`src/rtl/nlfsr_search_scheduler_pkg.sv`:
```
// nlfsr_search_scheduler_pkg: shared types and constants for the NLFSR tap-pair search scheduler
package nlfsr_search_scheduler_pkg;
  localparam int TAP_W = 5;
  typedef enum logic [1:0] {U_FREE, U_RUNNING, U_HOLD} unit_state_e;
  typedef enum logic [2:0] {D_IDLE, D_SCAN, D_UNRST, D_TAP_A, D_TAP_B, D_DRAIN} disp_state_e;
  function automatic int period(input int size);
    return (1 << size) - 1;
  endfunction
  function automatic int timeout_limit(input int size, input int margin);
    return period(size) + margin;
  endfunction
  function automatic int timeout_w(input int size, input int margin);
    return $clog2(timeout_limit(size, margin) + 1);
  endfunction
endpackage

```
`src/rtl/nlfsr_search_scheduler_if.sv`:
```
// nlfsr_search_scheduler_if: host, tester-array and result signals of the search scheduler
interface nlfsr_search_scheduler_if #(
  parameter int NUM_UNITS = 4
);
  logic                 start;
  logic                 busy;
  logic                 done;
  logic [NUM_UNITS-1:0] u_res;
  logic [NUM_UNITS-1:0] u_ena;
  logic [NUM_UNITS-1:0] u_take_coef;
  logic [7:0]           u_coef;
  logic [NUM_UNITS-1:0] u_found;
  logic [NUM_UNITS-1:0] u_failure;
  logic                 r_valid;
  logic                 r_ready;
  logic [15:0]          r_taps;
  logic [15:0]          n_tested;
  logic [15:0]          n_found;
  logic [7:0]           n_timeout;
  modport master (
    input  start, u_found, u_failure, r_ready,
    output busy, done, u_res, u_ena, u_take_coef, u_coef, r_valid, r_taps, n_tested, n_found, n_timeout
  );
  modport slave (
    output start, u_found, u_failure, r_ready,
    input  busy, done, u_res, u_ena, u_take_coef, u_coef, r_valid, r_taps, n_tested, n_found, n_timeout
  );
endinterface

```
`src/rtl/nlfsr_search_scheduler_unit_tracker.sv`:
```
// nlfsr_search_scheduler_unit_tracker: one tester's state, loaded tap pair and hang timer
module nlfsr_search_scheduler_unit_tracker
  import nlfsr_search_scheduler_pkg::*;
#(
  parameter int CW    = 25,
  parameter int LIMIT = 16777223
) (
  input  logic        clk,
  input  logic        res,
  input  logic        load,
  input  logic        to_hold,
  input  logic        to_free,
  input  logic [15:0] pair_in,
  output unit_state_e state,
  output logic [15:0] pair,
  output logic        expired
);
  logic [CW-1:0] cnt;
  assign expired = state == U_RUNNING && cnt == CW'(LIMIT);
  always_ff @(posedge clk) begin
    if (res) begin
      state <= U_FREE;
      cnt   <= '0;
      pair  <= '0;
    end else if (load) begin
      state <= U_RUNNING;
      cnt   <= '0;
      pair  <= pair_in;
    end else if (to_hold) begin
      state <= U_HOLD;
    end else if (to_free) begin
      state <= U_FREE;
    end else if (state == U_RUNNING && !expired) begin
      cnt <= cnt + CW'(1);
    end
  end
endmodule

```
`src/rtl/nlfsr_search_scheduler.sv`:
```
// nlfsr_search_scheduler: enumerates (a,b) tap pairs, loads them into free testers and collects verdicts
module nlfsr_search_scheduler
  import nlfsr_search_scheduler_pkg::*;
#(
  parameter int SIZE      = 24,
  parameter int NUM_UNITS = 4,
  parameter int MARGIN    = 8
) (
  input logic clk,
  input logic res,
  nlfsr_search_scheduler_if.master bus
);
  localparam int LIMIT = timeout_limit(SIZE, MARGIN);
  localparam int CW = timeout_w(SIZE, MARGIN);
  localparam int KW = NUM_UNITS > 1 ? $clog2(NUM_UNITS) : 1;
  localparam logic [TAP_W-1:0] A_LAST = TAP_W'(SIZE - 2);
  localparam logic [TAP_W-1:0] B_LAST = TAP_W'(SIZE - 1);
  disp_state_e state, state_n;
  unit_state_e ust [NUM_UNITS];
  logic [15:0] upair [NUM_UNITS];
  logic [NUM_UNITS-1:0] expired, load, to_hold, to_free, free_m, flag_m, hold_m;
  logic [TAP_W-1:0] a, b;
  logic [KW-1:0] k, k_free, k_svc, k_rel;
  logic exhausted, any_svc, any_hold, take, svc_found, svc_fail, tmo, loading, rv;
  logic [1:0] inc_t;
  logic [15:0] taps, n_tested, n_found;
  logic [7:0] n_timeout;
  assign loading = state == D_TAP_A || state == D_TAP_B;
  for (genvar i = 0; i < NUM_UNITS; i++) begin : g_unit
    nlfsr_search_scheduler_unit_tracker #(.CW(CW), .LIMIT(LIMIT)) u_trk (
      .clk     (clk),
      .res     (res),
      .load    (load[i]),
      .to_hold (to_hold[i]),
      .to_free (to_free[i]),
      .pair_in ({8'(b), 8'(a)}),
      .state   (ust[i]),
      .pair    (upair[i]),
      .expired (expired[i])
    );
    assign free_m[i]  = ust[i] == U_FREE;
    assign hold_m[i]  = ust[i] == U_HOLD;
    assign flag_m[i]  = ust[i] == U_RUNNING && (bus.u_found[i] || bus.u_failure[i] || expired[i]);
    assign load[i]    = state == D_TAP_B && k == KW'(i);
    assign to_hold[i] = any_svc && k_svc == KW'(i) && svc_found;
    assign to_free[i] = (any_svc && k_svc == KW'(i) && !svc_found) || (take && k_rel == KW'(i));
    assign bus.u_res[i]       = res || (state == D_UNRST && k == KW'(i));
    assign bus.u_ena[i]       = !res && (ust[i] != U_FREE || (loading && k == KW'(i)));
    assign bus.u_take_coef[i] = !res && loading && k == KW'(i);
  end
  // Release order among held units follows enumeration order, keyed {a,b}
  always_comb begin
    k_free = '0;
    k_svc  = '0;
    k_rel  = '0;
    for (int i = NUM_UNITS - 1; i >= 0; i--) begin
      if (free_m[i]) k_free = KW'(i);
      if (flag_m[i]) k_svc = KW'(i);
    end
    for (int i = 0; i < NUM_UNITS; i++)
      if (hold_m[i] && (!hold_m[k_rel] ||
          {upair[i][7:0], upair[i][15:8]} < {upair[k_rel][7:0], upair[k_rel][15:8]}))
        k_rel = KW'(i);
  end
  assign any_svc   = |flag_m;
  assign any_hold  = |hold_m;
  assign svc_found = bus.u_found[k_svc];
  assign svc_fail  = bus.u_failure[k_svc];
  assign tmo       = any_svc && !svc_found && !svc_fail;
  assign take      = any_hold && (!rv || bus.r_ready);
  assign inc_t     = {1'b0, any_svc && !svc_found} + {1'b0, take};
  always_comb begin
    state_n = state;
    case (state)
      D_IDLE:  state_n = bus.start ? D_SCAN : D_IDLE;
      D_SCAN:  state_n = exhausted ? D_DRAIN : (|free_m) ? D_UNRST : D_SCAN;
      D_UNRST: state_n = D_TAP_A;
      D_TAP_A: state_n = D_TAP_B;
      D_TAP_B: state_n = D_SCAN;
      D_DRAIN: state_n = (&free_m && !rv) ? D_IDLE : D_DRAIN;
      default: state_n = D_IDLE;
    endcase
  end
  always_ff @(posedge clk) begin
    if (res) begin
      state     <= D_IDLE;
      a         <= '0;
      b         <= '0;
      k         <= '0;
      exhausted <= 1'b0;
      rv        <= 1'b0;
      taps      <= '0;
      n_tested  <= '0;
      n_found   <= '0;
      n_timeout <= '0;
    end else begin
      state <= state_n;
      if (state == D_SCAN) k <= k_free;
      if (state == D_TAP_B) begin
        if (b != B_LAST) b <= b + TAP_W'(1);
        else if (a == A_LAST) exhausted <= 1'b1;
        else begin
          a <= a + TAP_W'(1);
          b <= a + TAP_W'(2);
        end
      end
      if (take) begin
        rv   <= 1'b1;
        taps <= upair[k_rel];
      end else if (bus.r_ready) rv <= 1'b0;
      if (state == D_IDLE && bus.start) begin
        a         <= TAP_W'(1);
        b         <= TAP_W'(2);
        exhausted <= 1'b0;
        n_tested  <= '0;
        n_found   <= '0;
        n_timeout <= '0;
      end else begin
        n_tested  <= n_tested > 16'hFFFF - 16'(inc_t) ? 16'hFFFF : n_tested + 16'(inc_t);
        n_found   <= take && n_found != 16'hFFFF ? n_found + 16'd1 : n_found;
        n_timeout <= tmo && n_timeout != 8'hFF ? n_timeout + 8'd1 : n_timeout;
      end
    end
  end
  assign bus.busy      = !res && state != D_IDLE;
  assign bus.done      = !res && state == D_DRAIN && &free_m && !rv;
  assign bus.u_coef    = loading && !res ? 8'(state == D_TAP_B ? b : a) : 8'd0;
  assign bus.r_valid   = rv && !res;
  assign bus.r_taps    = taps;
  assign bus.n_tested  = n_tested;
  assign bus.n_found   = n_found;
  assign bus.n_timeout = n_timeout;
endmodule
```
`src/flat_wrapper.sv`:
```
// flat-port wrapper written by rule: the top's interface ports become plain ports
module nlfsr_search_scheduler_flat import nlfsr_search_scheduler_pkg::*;
#(
  parameter int SIZE      = 24,
  parameter int NUM_UNITS = 4,
  parameter int MARGIN    = 8
)
  (clk, res, bus_start, bus_u_found, bus_u_failure, bus_r_ready, bus_busy, bus_done, bus_u_res, bus_u_ena, bus_u_take_coef, bus_u_coef, bus_r_valid, bus_r_taps, bus_n_tested, bus_n_found, bus_n_timeout);
  nlfsr_search_scheduler_if #(.NUM_UNITS(NUM_UNITS)) bus_i ();
  input logic clk;
  input logic res;
  input wire logic [$bits(bus_i.start)-1:0] bus_start;
  input wire logic [$bits(bus_i.u_found)-1:0] bus_u_found;
  input wire logic [$bits(bus_i.u_failure)-1:0] bus_u_failure;
  input wire logic [$bits(bus_i.r_ready)-1:0] bus_r_ready;
  output wire logic [$bits(bus_i.busy)-1:0] bus_busy;
  output wire logic [$bits(bus_i.done)-1:0] bus_done;
  output wire logic [$bits(bus_i.u_res)-1:0] bus_u_res;
  output wire logic [$bits(bus_i.u_ena)-1:0] bus_u_ena;
  output wire logic [$bits(bus_i.u_take_coef)-1:0] bus_u_take_coef;
  output wire logic [$bits(bus_i.u_coef)-1:0] bus_u_coef;
  output wire logic [$bits(bus_i.r_valid)-1:0] bus_r_valid;
  output wire logic [$bits(bus_i.r_taps)-1:0] bus_r_taps;
  output wire logic [$bits(bus_i.n_tested)-1:0] bus_n_tested;
  output wire logic [$bits(bus_i.n_found)-1:0] bus_n_found;
  output wire logic [$bits(bus_i.n_timeout)-1:0] bus_n_timeout;
  assign bus_i.start = bus_start;
  assign bus_i.u_found = bus_u_found;
  assign bus_i.u_failure = bus_u_failure;
  assign bus_i.r_ready = bus_r_ready;
  assign bus_busy = bus_i.busy;
  assign bus_done = bus_i.done;
  assign bus_u_res = bus_i.u_res;
  assign bus_u_ena = bus_i.u_ena;
  assign bus_u_take_coef = bus_i.u_take_coef;
  assign bus_u_coef = bus_i.u_coef;
  assign bus_r_valid = bus_i.r_valid;
  assign bus_r_taps = bus_i.r_taps;
  assign bus_n_tested = bus_i.n_tested;
  assign bus_n_found = bus_i.n_found;
  assign bus_n_timeout = bus_i.n_timeout;
  nlfsr_search_scheduler #(.SIZE(SIZE), .NUM_UNITS(NUM_UNITS), .MARGIN(MARGIN)) u_core (.clk(clk), .res(res), .bus(bus_i));
endmodule
```
`config.mk`:
```
export PLATFORM = ihp-sg13g2
export DESIGN_NAME = nlfsr_search_scheduler_flat
export DESIGN_NICKNAME = d
export VERILOG_FILES = /design/src/rtl/nlfsr_search_scheduler_pkg.sv /design/src/rtl/nlfsr_search_scheduler_if.sv /design/src/rtl/nlfsr_search_scheduler_unit_tracker.sv /design/src/rtl/nlfsr_search_scheduler.sv /design/src/flat_wrapper.sv
export SDC_FILE = /design/constraint.sdc
export NUM_CORES = 1
export LEC_CHECK = 0
export BUFFER_PORTS_ARGS = -buffer_cell sg13g2_buf_4
export CAP_MARGIN = 20
export CELL_PAD_IN_SITES_DETAIL_PLACEMENT = 1
export CELL_PAD_IN_SITES_GLOBAL_PLACEMENT = 1
export CORE_MARGIN = 17
export CORE_UTILIZATION = 49
export CTS_CLUSTER_DIAMETER = 150
export DETAILED_ROUTE_END_ITERATION = 8
export PLACE_DENSITY_LB_ADDON = 0.1
export REMOVE_ABC_BUFFERS = 1
export SYNTH_ARGS = -nofsm -noshare
export SYNTH_HDL_FRONTEND = slang
export SYNTH_SLANG_ARGS = --single-unit
```
`constraint.sdc`:
```
create_clock -name clk -period 3 [get_ports clk]
set_input_delay 0.15 -clock clk [delete_from_list [all_inputs] [get_ports clk]]
set_output_delay 0.15 -clock clk [all_outputs]
set_load 0.01 [all_outputs]
```
==> summary.md, run 1 <==
| Metric | Value |
|---|---|
| CP bufs+invs | 2 |
| Initial Util | 0.501 |
| Routed wire length | 46100 um |
| Max Freq | 0.350 GHz |
| DP Wirelength | 36700 um |
| Vias in the first global route | 11028 |
| Pre-CTS setup slack | 0.140 ns |
| Grt Metal3 use | 0.144 |
| Fin Setup TNS | 0 ns |
| Yosys cell types | 41 |
| Final ANT Viol Nets | 0 |
| Max-fanout violation count | 0 |
| Pwr/cell area | 240 nW/um^2 |
| Worst skew pair latency | 0.30 ns |
| Startpoint Class | flop |
| Warnings, synthesis | 1 |
| Final period util | 0.951 |
| Critical Path, Cell by Cell | nor2b_2 > nand2b_1 > and4_1 > nand3_1 > and2_2 > mux2_1 > a221oi_1 > a21o_1 > buf_2 > a21oi_1 > nor4_1 > a221oi_1 > o21ai_1 > buf_4 > and3_2 > a21oi_1 |
| Min Hold Slack | 0.0839 ns |
| # DRC | 0 |
| Diode count | 0 |
| PortBufs | 81 |
| Metal4 usage | 0.000209 |
| FF+latch count, synth | 215 |
| Synth Area per Inst | 15.4 um^2 |
| Core Area | 45500 um^2 |
| Share of cells above drive strength 1 | 0.0822 |
| Arr. time, crit path | 3.03 ns |
| Metal2 Use GR | 0.257 |
| Pin count of the biggest net entering global routing | 9 |
| Main synth FF type | dfrbpq_1 |
| Max-slew violations | 0 |
| HP Class | input port to flop |
| CP Capture Type | flop |
| # hold bufs at CTS | 0 |
| Max clock buf depth | 3 |
| Worst Path Required | 3.17 ns |
| Final Setup Violations | 0 |
| Critical-path top delay cell | dfrbpq_1 |
| Initial antenna violation count | 0 |
| Outcome | finished clean |
| Row Count | 56 |
| Syn Inst Count | 1480 |
| Die X | 250 um |
| Max VDD drop | 0.00411 V |
| Synth area leader | dfrbpq_1 |
| GPL Wtd Cong | 0.503 |
| Full die area | 62300 um^2 |
| Max-Cap Viols | 0 |
| 1st-iter DRT viols | 464 |
| Worst-margin pin slew | 0.376 ns |
| Top area cells in the synthesized netlist | dfrbpq_1, nor2_1, nand2_1 |
| Via-per-instance ratio | 5.78 |
| Average wire per standard cell | 25.6 um |
| Global route hottest layer | Metal2 |
| Tapcells | 0 |
| Clock Skew | 0.00804 ns |
| Clock sink total | 215 |
| Die height | 250 um |
| Post-Syn Area | 22800 um^2 |
| Crit-path max cell delay | 0.24 ns |
| WS Path Type | flop to flop |
| Post-synth top area share | 0.462 |
| CTS Buf Count | 32 |
| First-pass GRT wire length | 73400 um |
| Min Tclk post-route | 2.85 ns |
| Fin. Hold Viols | 0 |
| Ports | 91 |
| Fin nets | 1812 |
| Area growth from synthesis to layout | 16.6% |
| Detailed Routing Iterations Pass 1 | 4 |
| Final WS setup | 0.146 ns |
| Top Family by Delay on Critical Path | simple AND/OR/NAND/NOR gates |
| Most frequent cells in the layout | dfrbpq_1, tiehi, nor2_1, nand2_1, a21oi_1 |
| Via Count | 10410 |
| Max_slew headroom | 0.850 |
| Leakage | 1130 nW |
| Filler cells | 3070 |
| Total gr overflow | 0 |
| H-Tree Depth | 2 |
| CP max FO | 7 |
| Register area share after synthesis | 0.462 |
| Total track usage | 0.0975 |
| Root buffer cell | buf_8 |
| CTS tree | built |
| Clk pin slew, worst setup/hold paths | 0.03 ns |
[cell families after synthesis]
kind of cell / after synthesis / share of synthesized area
AO/OA/AOI/OAI: 215 / 0.0952
AND/OR/NAND/NOR: 712 / 0.272
flip-flops: 215 / 0.462
other: 2 / 0.000637
XOR/XNOR: 138 / 0.0879
buffers and inverters: 176 / 0.0645
multiplexers: 22 / 0.0176
[final cells by class]
class / count / area [um^2] / share of cell area
inverters: 61 / 332 / 0.0125
tie cells: 224 / 1630 / 0.0612
clock inverters: 1 / 5.44 / 0.000205
flip-flops and latches: 215 / 10500 / 0.396
clock buffers: 33 / 1390 / 0.0522
multi-input cells: 1087 / 10800 / 0.406
repair buffers: 179 / 1910 / 0.0719
[power by group]
group	switching (mW)	internal [mW]	total [mW]
clock	0.825	1.47	2.30
sequential	0.0105	3.90	3.91
combinational	0.120	0.0466	0.167
total	0.956	5.42	6.37
[worst min-delay path: cells and delay by family]
family          cells  cell delay (ns)
buf+inv             1             0.07
compound gates      1             0.07
simple gates        1             0.06
[metal layers]
layer / up-vias / wire length, um
Metal2: 4756 / 26200
Metal3: 145 / 19000
Metal5: - / 0
Metal1: 5509 / -
Metal4: 0 / 1010
[cell usage after synthesis, types with 14 or more instances]
library cell / count
dfrbpq_1: 215
nor2_1: 195
nand2_1: 193
a21oi_1: 111
buf_1: 84
xor2_1: 79
nand3_1: 63
inv_1: 61
xnor2_1: 59
o21ai_1: 49
nor2b_1: 37
and2_1: 32
nor3_1: 28
nand2b_1: 27
nand4_1: 25
mux2_1: 21
nor4_1: 21
and4_1: 20
or2_1: 20
a21o_1: 18
a221oi_1: 15
and3_1: 14
[stage by stage]
stage | cells | power (mW) | cell area [um^2] | util
floorplan | 1587 | 4.03 | 23300 | -
global placement | 1755 | 4.10 | 25100 | 0.551
detailed placement | 1755 | 4.10 | 25100 | 0.551
CTS | 1789 | 6.39 | 26500 | 0.581
global route | 1800 | 6.51 | 26600 | 0.584
finish | 1800 | 6.37 | 26600 | 0.584
[sequential cells by signal, summed over array words and instances (netlist names), 8 cells and up]
register / flops
u_core.g_unit.u_trk.cnt: 100
u_core.g_unit.u_trk.pair: 40
u_core.bus.n_found: 16
u_core.bus.n_tested: 16
u_core.bus.r_taps: 10
u_core.bus.n_timeout: 8
u_core.g_unit.u_trk.state: 8
[final timing paths]
kind                                          startpoint                                            to  slack, ns  cells past startpoint
min reg2reg                u_core.exhausted$_SDFFE_PP0P_                 u_core.exhausted$_SDFFE_PP0P_       0.30                      2
max reg2reg  u_core.g_unit[1].u_trk.pair[2]$_SDFFE_PP0P_  u_core.g_unit[1].u_trk.state[1]$_SDFFE_PP0P_       0.15                     16
max          u_core.g_unit[1].u_trk.pair[2]$_SDFFE_PP0P_  u_core.g_unit[1].u_trk.state[1]$_SDFFE_PP0P_       0.15                     16
min                                       bus_u_found[3]  u_core.g_unit[3].u_trk.state[1]$_SDFFE_PP0P_       0.08                      3
[timing repair]
item                       in CTS  in global routing
resized for setup               0                  5
setup endpoints to repair       0                 23
setup buffers                   0                 11
Power figures use the tool's default switching activity.
==> run 2, diff against run 1 <==
- RECOVER_POWER: default -> 50
==> summary.md, run 2 (synthesis gave the netlist of run 1 again) <==
| Metric | Value |
|---|---|
| Fin. Hold Viols | 0 |
| Fin Setup TNS | 0 ns |
| Detailed Routing Iterations Pass 1 | 5 |
| Max VDD drop | 0.00411 V |
| Worst Path Required | 3.17 ns |
| Clock Skew | 0.0110 ns |
| Fin nets | 1812 |
| 1st-iter DRT viols | 510 |
| Max_slew headroom | 0.845 |
| RR Startpoint | u_core.g_unit[1].u_trk.pair[2]$_SDFFE_PP0P_ |
| Pin count of the biggest net entering global routing | 9 |
| Worst r2r dst | u_core.g_unit[1].u_trk.state[1]$_SDFFE_PP0P_ |
| Worst skew pair latency | 0.30 ns |
| Metal2 wire length | 26100 um |
| Routed wire length | 46300 um |
| Arr. time, crit path | 3.03 ns |
| Dpl cell area | 25100 um^2 |
| Core Area | 45500 um^2 |
| Via-per-instance ratio | 5.82 |
| Startpoint Class | flop |
| Fin area | 26400 um^2 |
| Final Setup Violations | 0 |
| HP Class | input port to flop |
| Final Util | 0.581 |
| Pwr/cell area | 241 nW/um^2 |
| WS Path Type | flop to flop |
| Initial antenna violation count | 0 |
| WHS Endpoint | u_core.g_unit[3].u_trk.state[1]$_SDFFE_PP0P_ |
| R2R Setup Slk | 0.14 ns |
| Max reg flops | 100 |
| Die height | 250 um |
| Critical-path top delay cell | dfrbpq_1 |
| Max clock buf depth | 3 |
| DP Wirelength | 36700 um |
| CTS Buf Count | 32 |
| GPL Wtd Cong | 0.503 |
| Pre-CTS setup slack | 0.140 ns |
| Area of the multi-input gates | 10800 um^2 |
| Tapcells | 0 |
| Largest register by flop count | u_core.g_unit.u_trk.cnt |
| Filler cells | 3084 |
| Max-Cap Viols | 0 |
| Critical Path, Cell by Cell | nor2b_2 > nand2b_1 > and4_1 > nand3_1 > and2_2 > mux2_1 > a221oi_1 > a21o_1 > buf_2 > a21oi_1 > nor4_1 > a221oi_1 > o21ai_1 > buf_4 > and3_2 > a21oi_1 |
| H-Tree Depth | 2 |
| First-pass GRT wire length | 73400 um |
| Clock sink total | 215 |
| PortBufs | 81 |
| Max-fanout violation count | 0 |
| Final WS setup | 0.144 ns |
| Worst-margin pin slew | 0.389 ns |
| Diode count | 0 |
| WL Metal3 | 19100 um |
| # hold bufs at CTS | 0 |
| CP Capture Type | flop |
| Critical Path Stages | 16 |
| Metal4 wire len | 1140 um |
| Ports | 91 |
| Row Count | 56 |
| Share of cells above drive strength 1 | 0.0522 |
| # DRC | 0 |
| Final period util | 0.952 |
| Max-slew violations | 0 |
| Hold-critical path depth | 3 |
| Via Count | 10468 |
| Top Family by Delay on Critical Path | simple AND/OR/NAND/NOR gates |
| Min Tclk post-route | 2.86 ns |
| CTS tree | built |
| Area growth from synthesis to layout | 16.0% |
| Leakage | 1130 nW |
| Most frequent cells in the layout | dfrbpq_1, tiehi, nor2_1, nand2_1 |
| Depth of the most critical reg-to-reg path | 16 |
| Crit-path max cell delay | 0.24 ns |
| Total track usage | 0.0975 |
| CP bufs+invs | 2 |
| Root buffer cell | buf_8 |
| Hold_sp | bus_u_found[3] |
| Vias in the first global route | 11028 |
| Outcome | finished clean |
| Total gr overflow | 0 |
| Max Freq | 0.350 GHz |
| Register area | 10500 um^2 |
| Full die area | 62300 um^2 |
| Final ANT Viol Nets | 0 |
| Initial Util | 0.501 |
| Clk pin slew, worst setup/hold paths | 0.03 ns |
| CP max FO | 7 |
| Largest regs | u_core.g_unit.u_trk.cnt: 100 flops, u_core.g_unit.u_trk.pair: 40 flops |
| Die X | 250 um |
| Average wire per standard cell | 25.7 um |
run 2: cell types whose count changed in the layout (fill, tap and decap cells not counted), sizes merged:
| cell | change |
|---|---|
| buf | -34 |
| dlygate4sd2 | +34 |
run 2: worst max-delay path by stage:
| stage | slack [ns] | to | startpoint |
|---|---|---|---|
| after floorplan | 0.05 | u_core.bus.r_taps[10]$_SDFFE_PP0P_ | u_core.g_unit[0].u_trk.state[0]$_SDFFE_PP0P_ |
| after global placement | 0.24 | u_core.bus.r_taps[12]$_SDFFE_PP0P_ | u_core.g_unit[1].u_trk.pair[2]$_SDFFE_PP0P_ |
| after detailed placement | 0.14 | u_core.g_unit[1].u_trk.state[1]$_SDFFE_PP0P_ | u_core.g_unit[1].u_trk.pair[2]$_SDFFE_PP0P_ |
| after CTS | 0.10 | u_core.g_unit[1].u_trk.state[1]$_SDFFE_PP0P_ | u_core.g_unit[1].u_trk.pair[2]$_SDFFE_PP0P_ |
| after global routing | -0.06 | u_core.g_unit[1].u_trk.state[1]$_SDFFE_PP0P_ | u_core.g_unit[1].u_trk.pair[2]$_SDFFE_PP0P_ |
| final | 0.14 | u_core.g_unit[1].u_trk.state[1]$_SDFFE_PP0P_ | u_core.g_unit[1].u_trk.pair[2]$_SDFFE_PP0P_ |
run 2: final cells by class:
type,count,area share
clock buffers,33,0.0525
clock inverters,1,0.000206
inverters,61,0.0126
multi-input cells,1087,0.408
flip-flops and latches,215,0.399
tie cells,224,0.0615
repair buffers,179,0.0668
run 2: metrics by stage:
stage	instances	power [mW]	hold WS, ns
after CTS	1789	6.39	0.0625
final	1800	6.37	0.0809
after global placement	1755	4.10	0.281
after detailed placement	1755	4.10	0.290
after floorplan	1587	4.03	0.203
after global routing	1800	6.51	0.0793
run 2: worst reg2reg max path, stage by stage, from the launching register on:
cell	delay, ns
dfrbpq_1	0.24
nor2b_2	0.20
nand2b_1	0.11
and4_1	0.21
nand3_1	0.17
and2_2	0.17
mux2_1	0.16
a221oi_1	0.21
a21o_1	0.18
buf_2	0.10
a21oi_1	0.06
nor4_1	0.18
a221oi_1	0.15
o21ai_1	0.16
buf_4	0.17
and3_2	0.18
a21oi_1	0.08
run 2: layer usage:
| layer | vias to the layer above | GRT usage | share of wire |
|---|---|---|---|
| Metal5 | - | 0 | 0.000086 |
| Metal4 | 2 | 0.000209 | 0.025 |
| Metal3 | 174 | 0.144 | 0.41 |
| Metal2 | 4779 | 0.257 | 0.56 |
| Metal1 | 5513 | - | - |
run 2: report_power, final:
part           internal (mW)  total, mW  switching [mW]
clock                   1.47       2.30           0.827
combinational         0.0444      0.165           0.121
sequential              3.90       3.91          0.0104
total                   5.41       6.37           0.958
run 2: what timing repair did:
action                     in CTS  in global routing
resized for setup               0                  5
setup buffers                   0                 11
setup endpoints to repair       0                 23
hold endpoints to repair        0                  0
==> run 3, diff against run 2 <==
- BUFFER_PORTS_ARGS: -buffer_cell sg13g2_buf_4 -> -buffer_cell sg13g2_buf_2
- CTS_CLUSTER_DIAMETER: 150 -> 200
==> summary.md, run 3 (synthesis gave the netlist of run 1 again) <==
| Metric | Value |
|---|---|
| Outcome | finished clean |
| Max_slew headroom | 0.843 |
| Critical Path End | u_core.g_unit[0].u_trk.state[1]$_SDFFE_PP0P_ |
| Total track usage | 0.0985 |
| Initial Util | 0.501 |
| Max-Cap Viols | 0 |
| Inst Count DP | 1752 |
| Clock Skew | 0.00951 ns |
| Most frequent cells in the layout | tiehi, dfrbpq_1, nor2_1, nand2_1, buf_1 |
| R2R Setup Slk | 0.21 ns |
| Final Setup Violations | 0 |
| Largest register by flop count | u_core.g_unit.u_trk.cnt |
| Filler cells | 3121 |
| Final ANT Viol Nets | 0 |
| Worst Path Required | 3.18 ns |
| Max-fanout violation count | 0 |
| Max clock buf depth | 3 |
| Share of cells above drive strength 1 | 0.0504 |
| Largest regs | u_core.g_unit.u_trk.cnt: 100 flops, u_core.g_unit.u_trk.pair: 40 flops |
| Routed wire length | 46700 um |
| Total gr overflow | 0 |
| Row Count | 56 |
| Critical Path Source | u_core.g_unit[0].u_trk.pair[0]$_SDFFE_PP0P_ |
| Vias in the first global route | 10956 |
| Average wire per standard cell | 25.9 um |
| Register area | 10500 um^2 |
| # DRC | 0 |
| Die height | 250 um |
| Area growth from synthesis to layout | 14.5% |
| CTS Buf Count | 32 |
| Min Tclk post-route | 2.79 ns |
| PortBufs | 81 |
| Clock sink total | 215 |
| Clk pin slew, worst setup/hold paths | 0.03 ns |
| DP Wirelength | 36800 um |
| HP Class | input port to flop |
| Worst-margin pin slew | 0.394 ns |
| Detailed Routing Iterations Pass 1 | 4 |
| First-pass GRT wire length | 73900 um |
| Root buffer cell | buf_8 |
| Via-per-instance ratio | 5.77 |
| Pin count of the biggest net entering global routing | 9 |
| Tapcells | 0 |
| Final period util | 0.931 |
| Commonest non-fill, non-tap cell in the layout | tiehi |
| Full die area | 62300 um^2 |
| Max reg flops | 100 |
| Depth of the most critical reg-to-reg path | 16 |
| RR Startpoint | u_core.g_unit[0].u_trk.pair[0]$_SDFFE_PP0P_ |
| H-Tree Depth | 2 |
| Non-Filler Instances | 1805 |
| Diode count | 0 |
| Startpoint Class | flop |
| Area of the multi-input gates | 10800 um^2 |
| Max VDD drop | 0.00411 V |
| Final Total Pwr | 6.37 mW |
| CP max FO | 8 |
| Ports | 91 |
| Arr. time, crit path | 2.97 ns |
| Worst r2r dst | u_core.g_unit[0].u_trk.state[1]$_SDFFE_PP0P_ |
| GPL Wtd Cong | 0.504 |
| CTS tree | built |
| Leakage | 1150 nW |
| Max-slew violations | 0 |
| Via Count | 10420 |
| Worst skew pair latency | 0.31 ns |
| Pwr/cell area | 244 nW/um^2 |
| Fin. Hold Viols | 0 |
| Max Freq | 0.358 GHz |
| RSZ-0062 raised after global routing | yes |
| 1st-iter DRT viols | 538 |
| Die X | 250 um |
| Core Area | 45500 um^2 |
| Fin nets | 1817 |
| CP Capture Type | flop |
| Initial antenna violation count | 0 |
| WS Path Type | flop to flop |
==> run 3: cell types whose count changed in the layout (fill, tap and decap cells not counted), sizes merged <==
cell	change
dlygate4sd2	-34
buf	+39
==> run 3: worst min-delay path by stage <==
stage,from,to,slack (ns),cells after the start
after global routing,bus_r_ready,u_core.rv$_SDFFE_PP0P_,0.07,4
after global placement,u_core.exhausted$_SDFFE_PP0P_,u_core.exhausted$_SDFFE_PP0P_,0.29,2
final,bus_r_ready,u_core.rv$_SDFFE_PP0P_,0.08,4
after CTS,bus_r_ready,u_core.rv$_SDFFE_PP0P_,0.06,4
after floorplan,res,u_core.a[0]$_SDFFE_PP0P_,0.20,1
after detailed placement,u_core.exhausted$_SDFFE_PP0P_,u_core.exhausted$_SDFFE_PP0P_,0.30,2
==> run 3: final cells by class <==
class	instances	area share
repair buffers	184	0.0544
tie cells	224	0.0623
inverters	61	0.0127
clock buffers	33	0.0532
multi-input cells	1087	0.414
flip-flops and latches	215	0.404
clock inverters	1	0.000209
==> run 3: worst max-delay path: stages (launching register included) <==
cell and delay, ns:
dfrbpq_1 0.27, nor2b_2 0.08, or3_1 0.19, or3_1 0.19
nand3_1 0.07, and2_2 0.20, mux2_1 0.22, a221oi_1 0.20
buf_1 0.12, a21oi_2 0.13, nor3_1 0.20, or3_1 0.14
a221oi_1 0.09, o21ai_1 0.15, buf_4 0.17, and3_2 0.18
a21oi_1 0.08
==> run 3: metal layers <==
metal   global-route usage  routed length (um)
Metal2               0.261               26500
Metal3               0.144               19100
Metal4             0.00160                1130
Metal5                   0                   0
==> run 3: through the flow <==
step | setup WS (ns) | utilization | hold WS (ns) | area [um^2] | TNS [ns]
detailed placement | 0.0307 | 0.541 | 0.301 | 24600 | 0
floorplan | 0.0473 | - | 0.203 | 23300 | 0
global placement | 0.183 | 0.541 | 0.294 | 24600 | 0
finish | 0.207 | 0.573 | 0.0830 | 26100 | 0
global route | -0.0436 | 0.573 | 0.0695 | 26100 | -0.156
CTS | 0.00363 | 0.571 | 0.0602 | 26000 | 0
==> run 3: what timing repair did <==
item                       CTS  global route
setup endpoints to repair    1            28
pin swaps                    1            16
hold buffers                 0             0
gates resized for setup      0            12
setup buffers                0            19
==> run 3: where the power goes <==
group	switching (mW)	total [mW]	internal [mW]
clock network	0.829	2.30	1.47
logic	0.120	0.158	0.0378
registers	0.0108	3.91	3.90
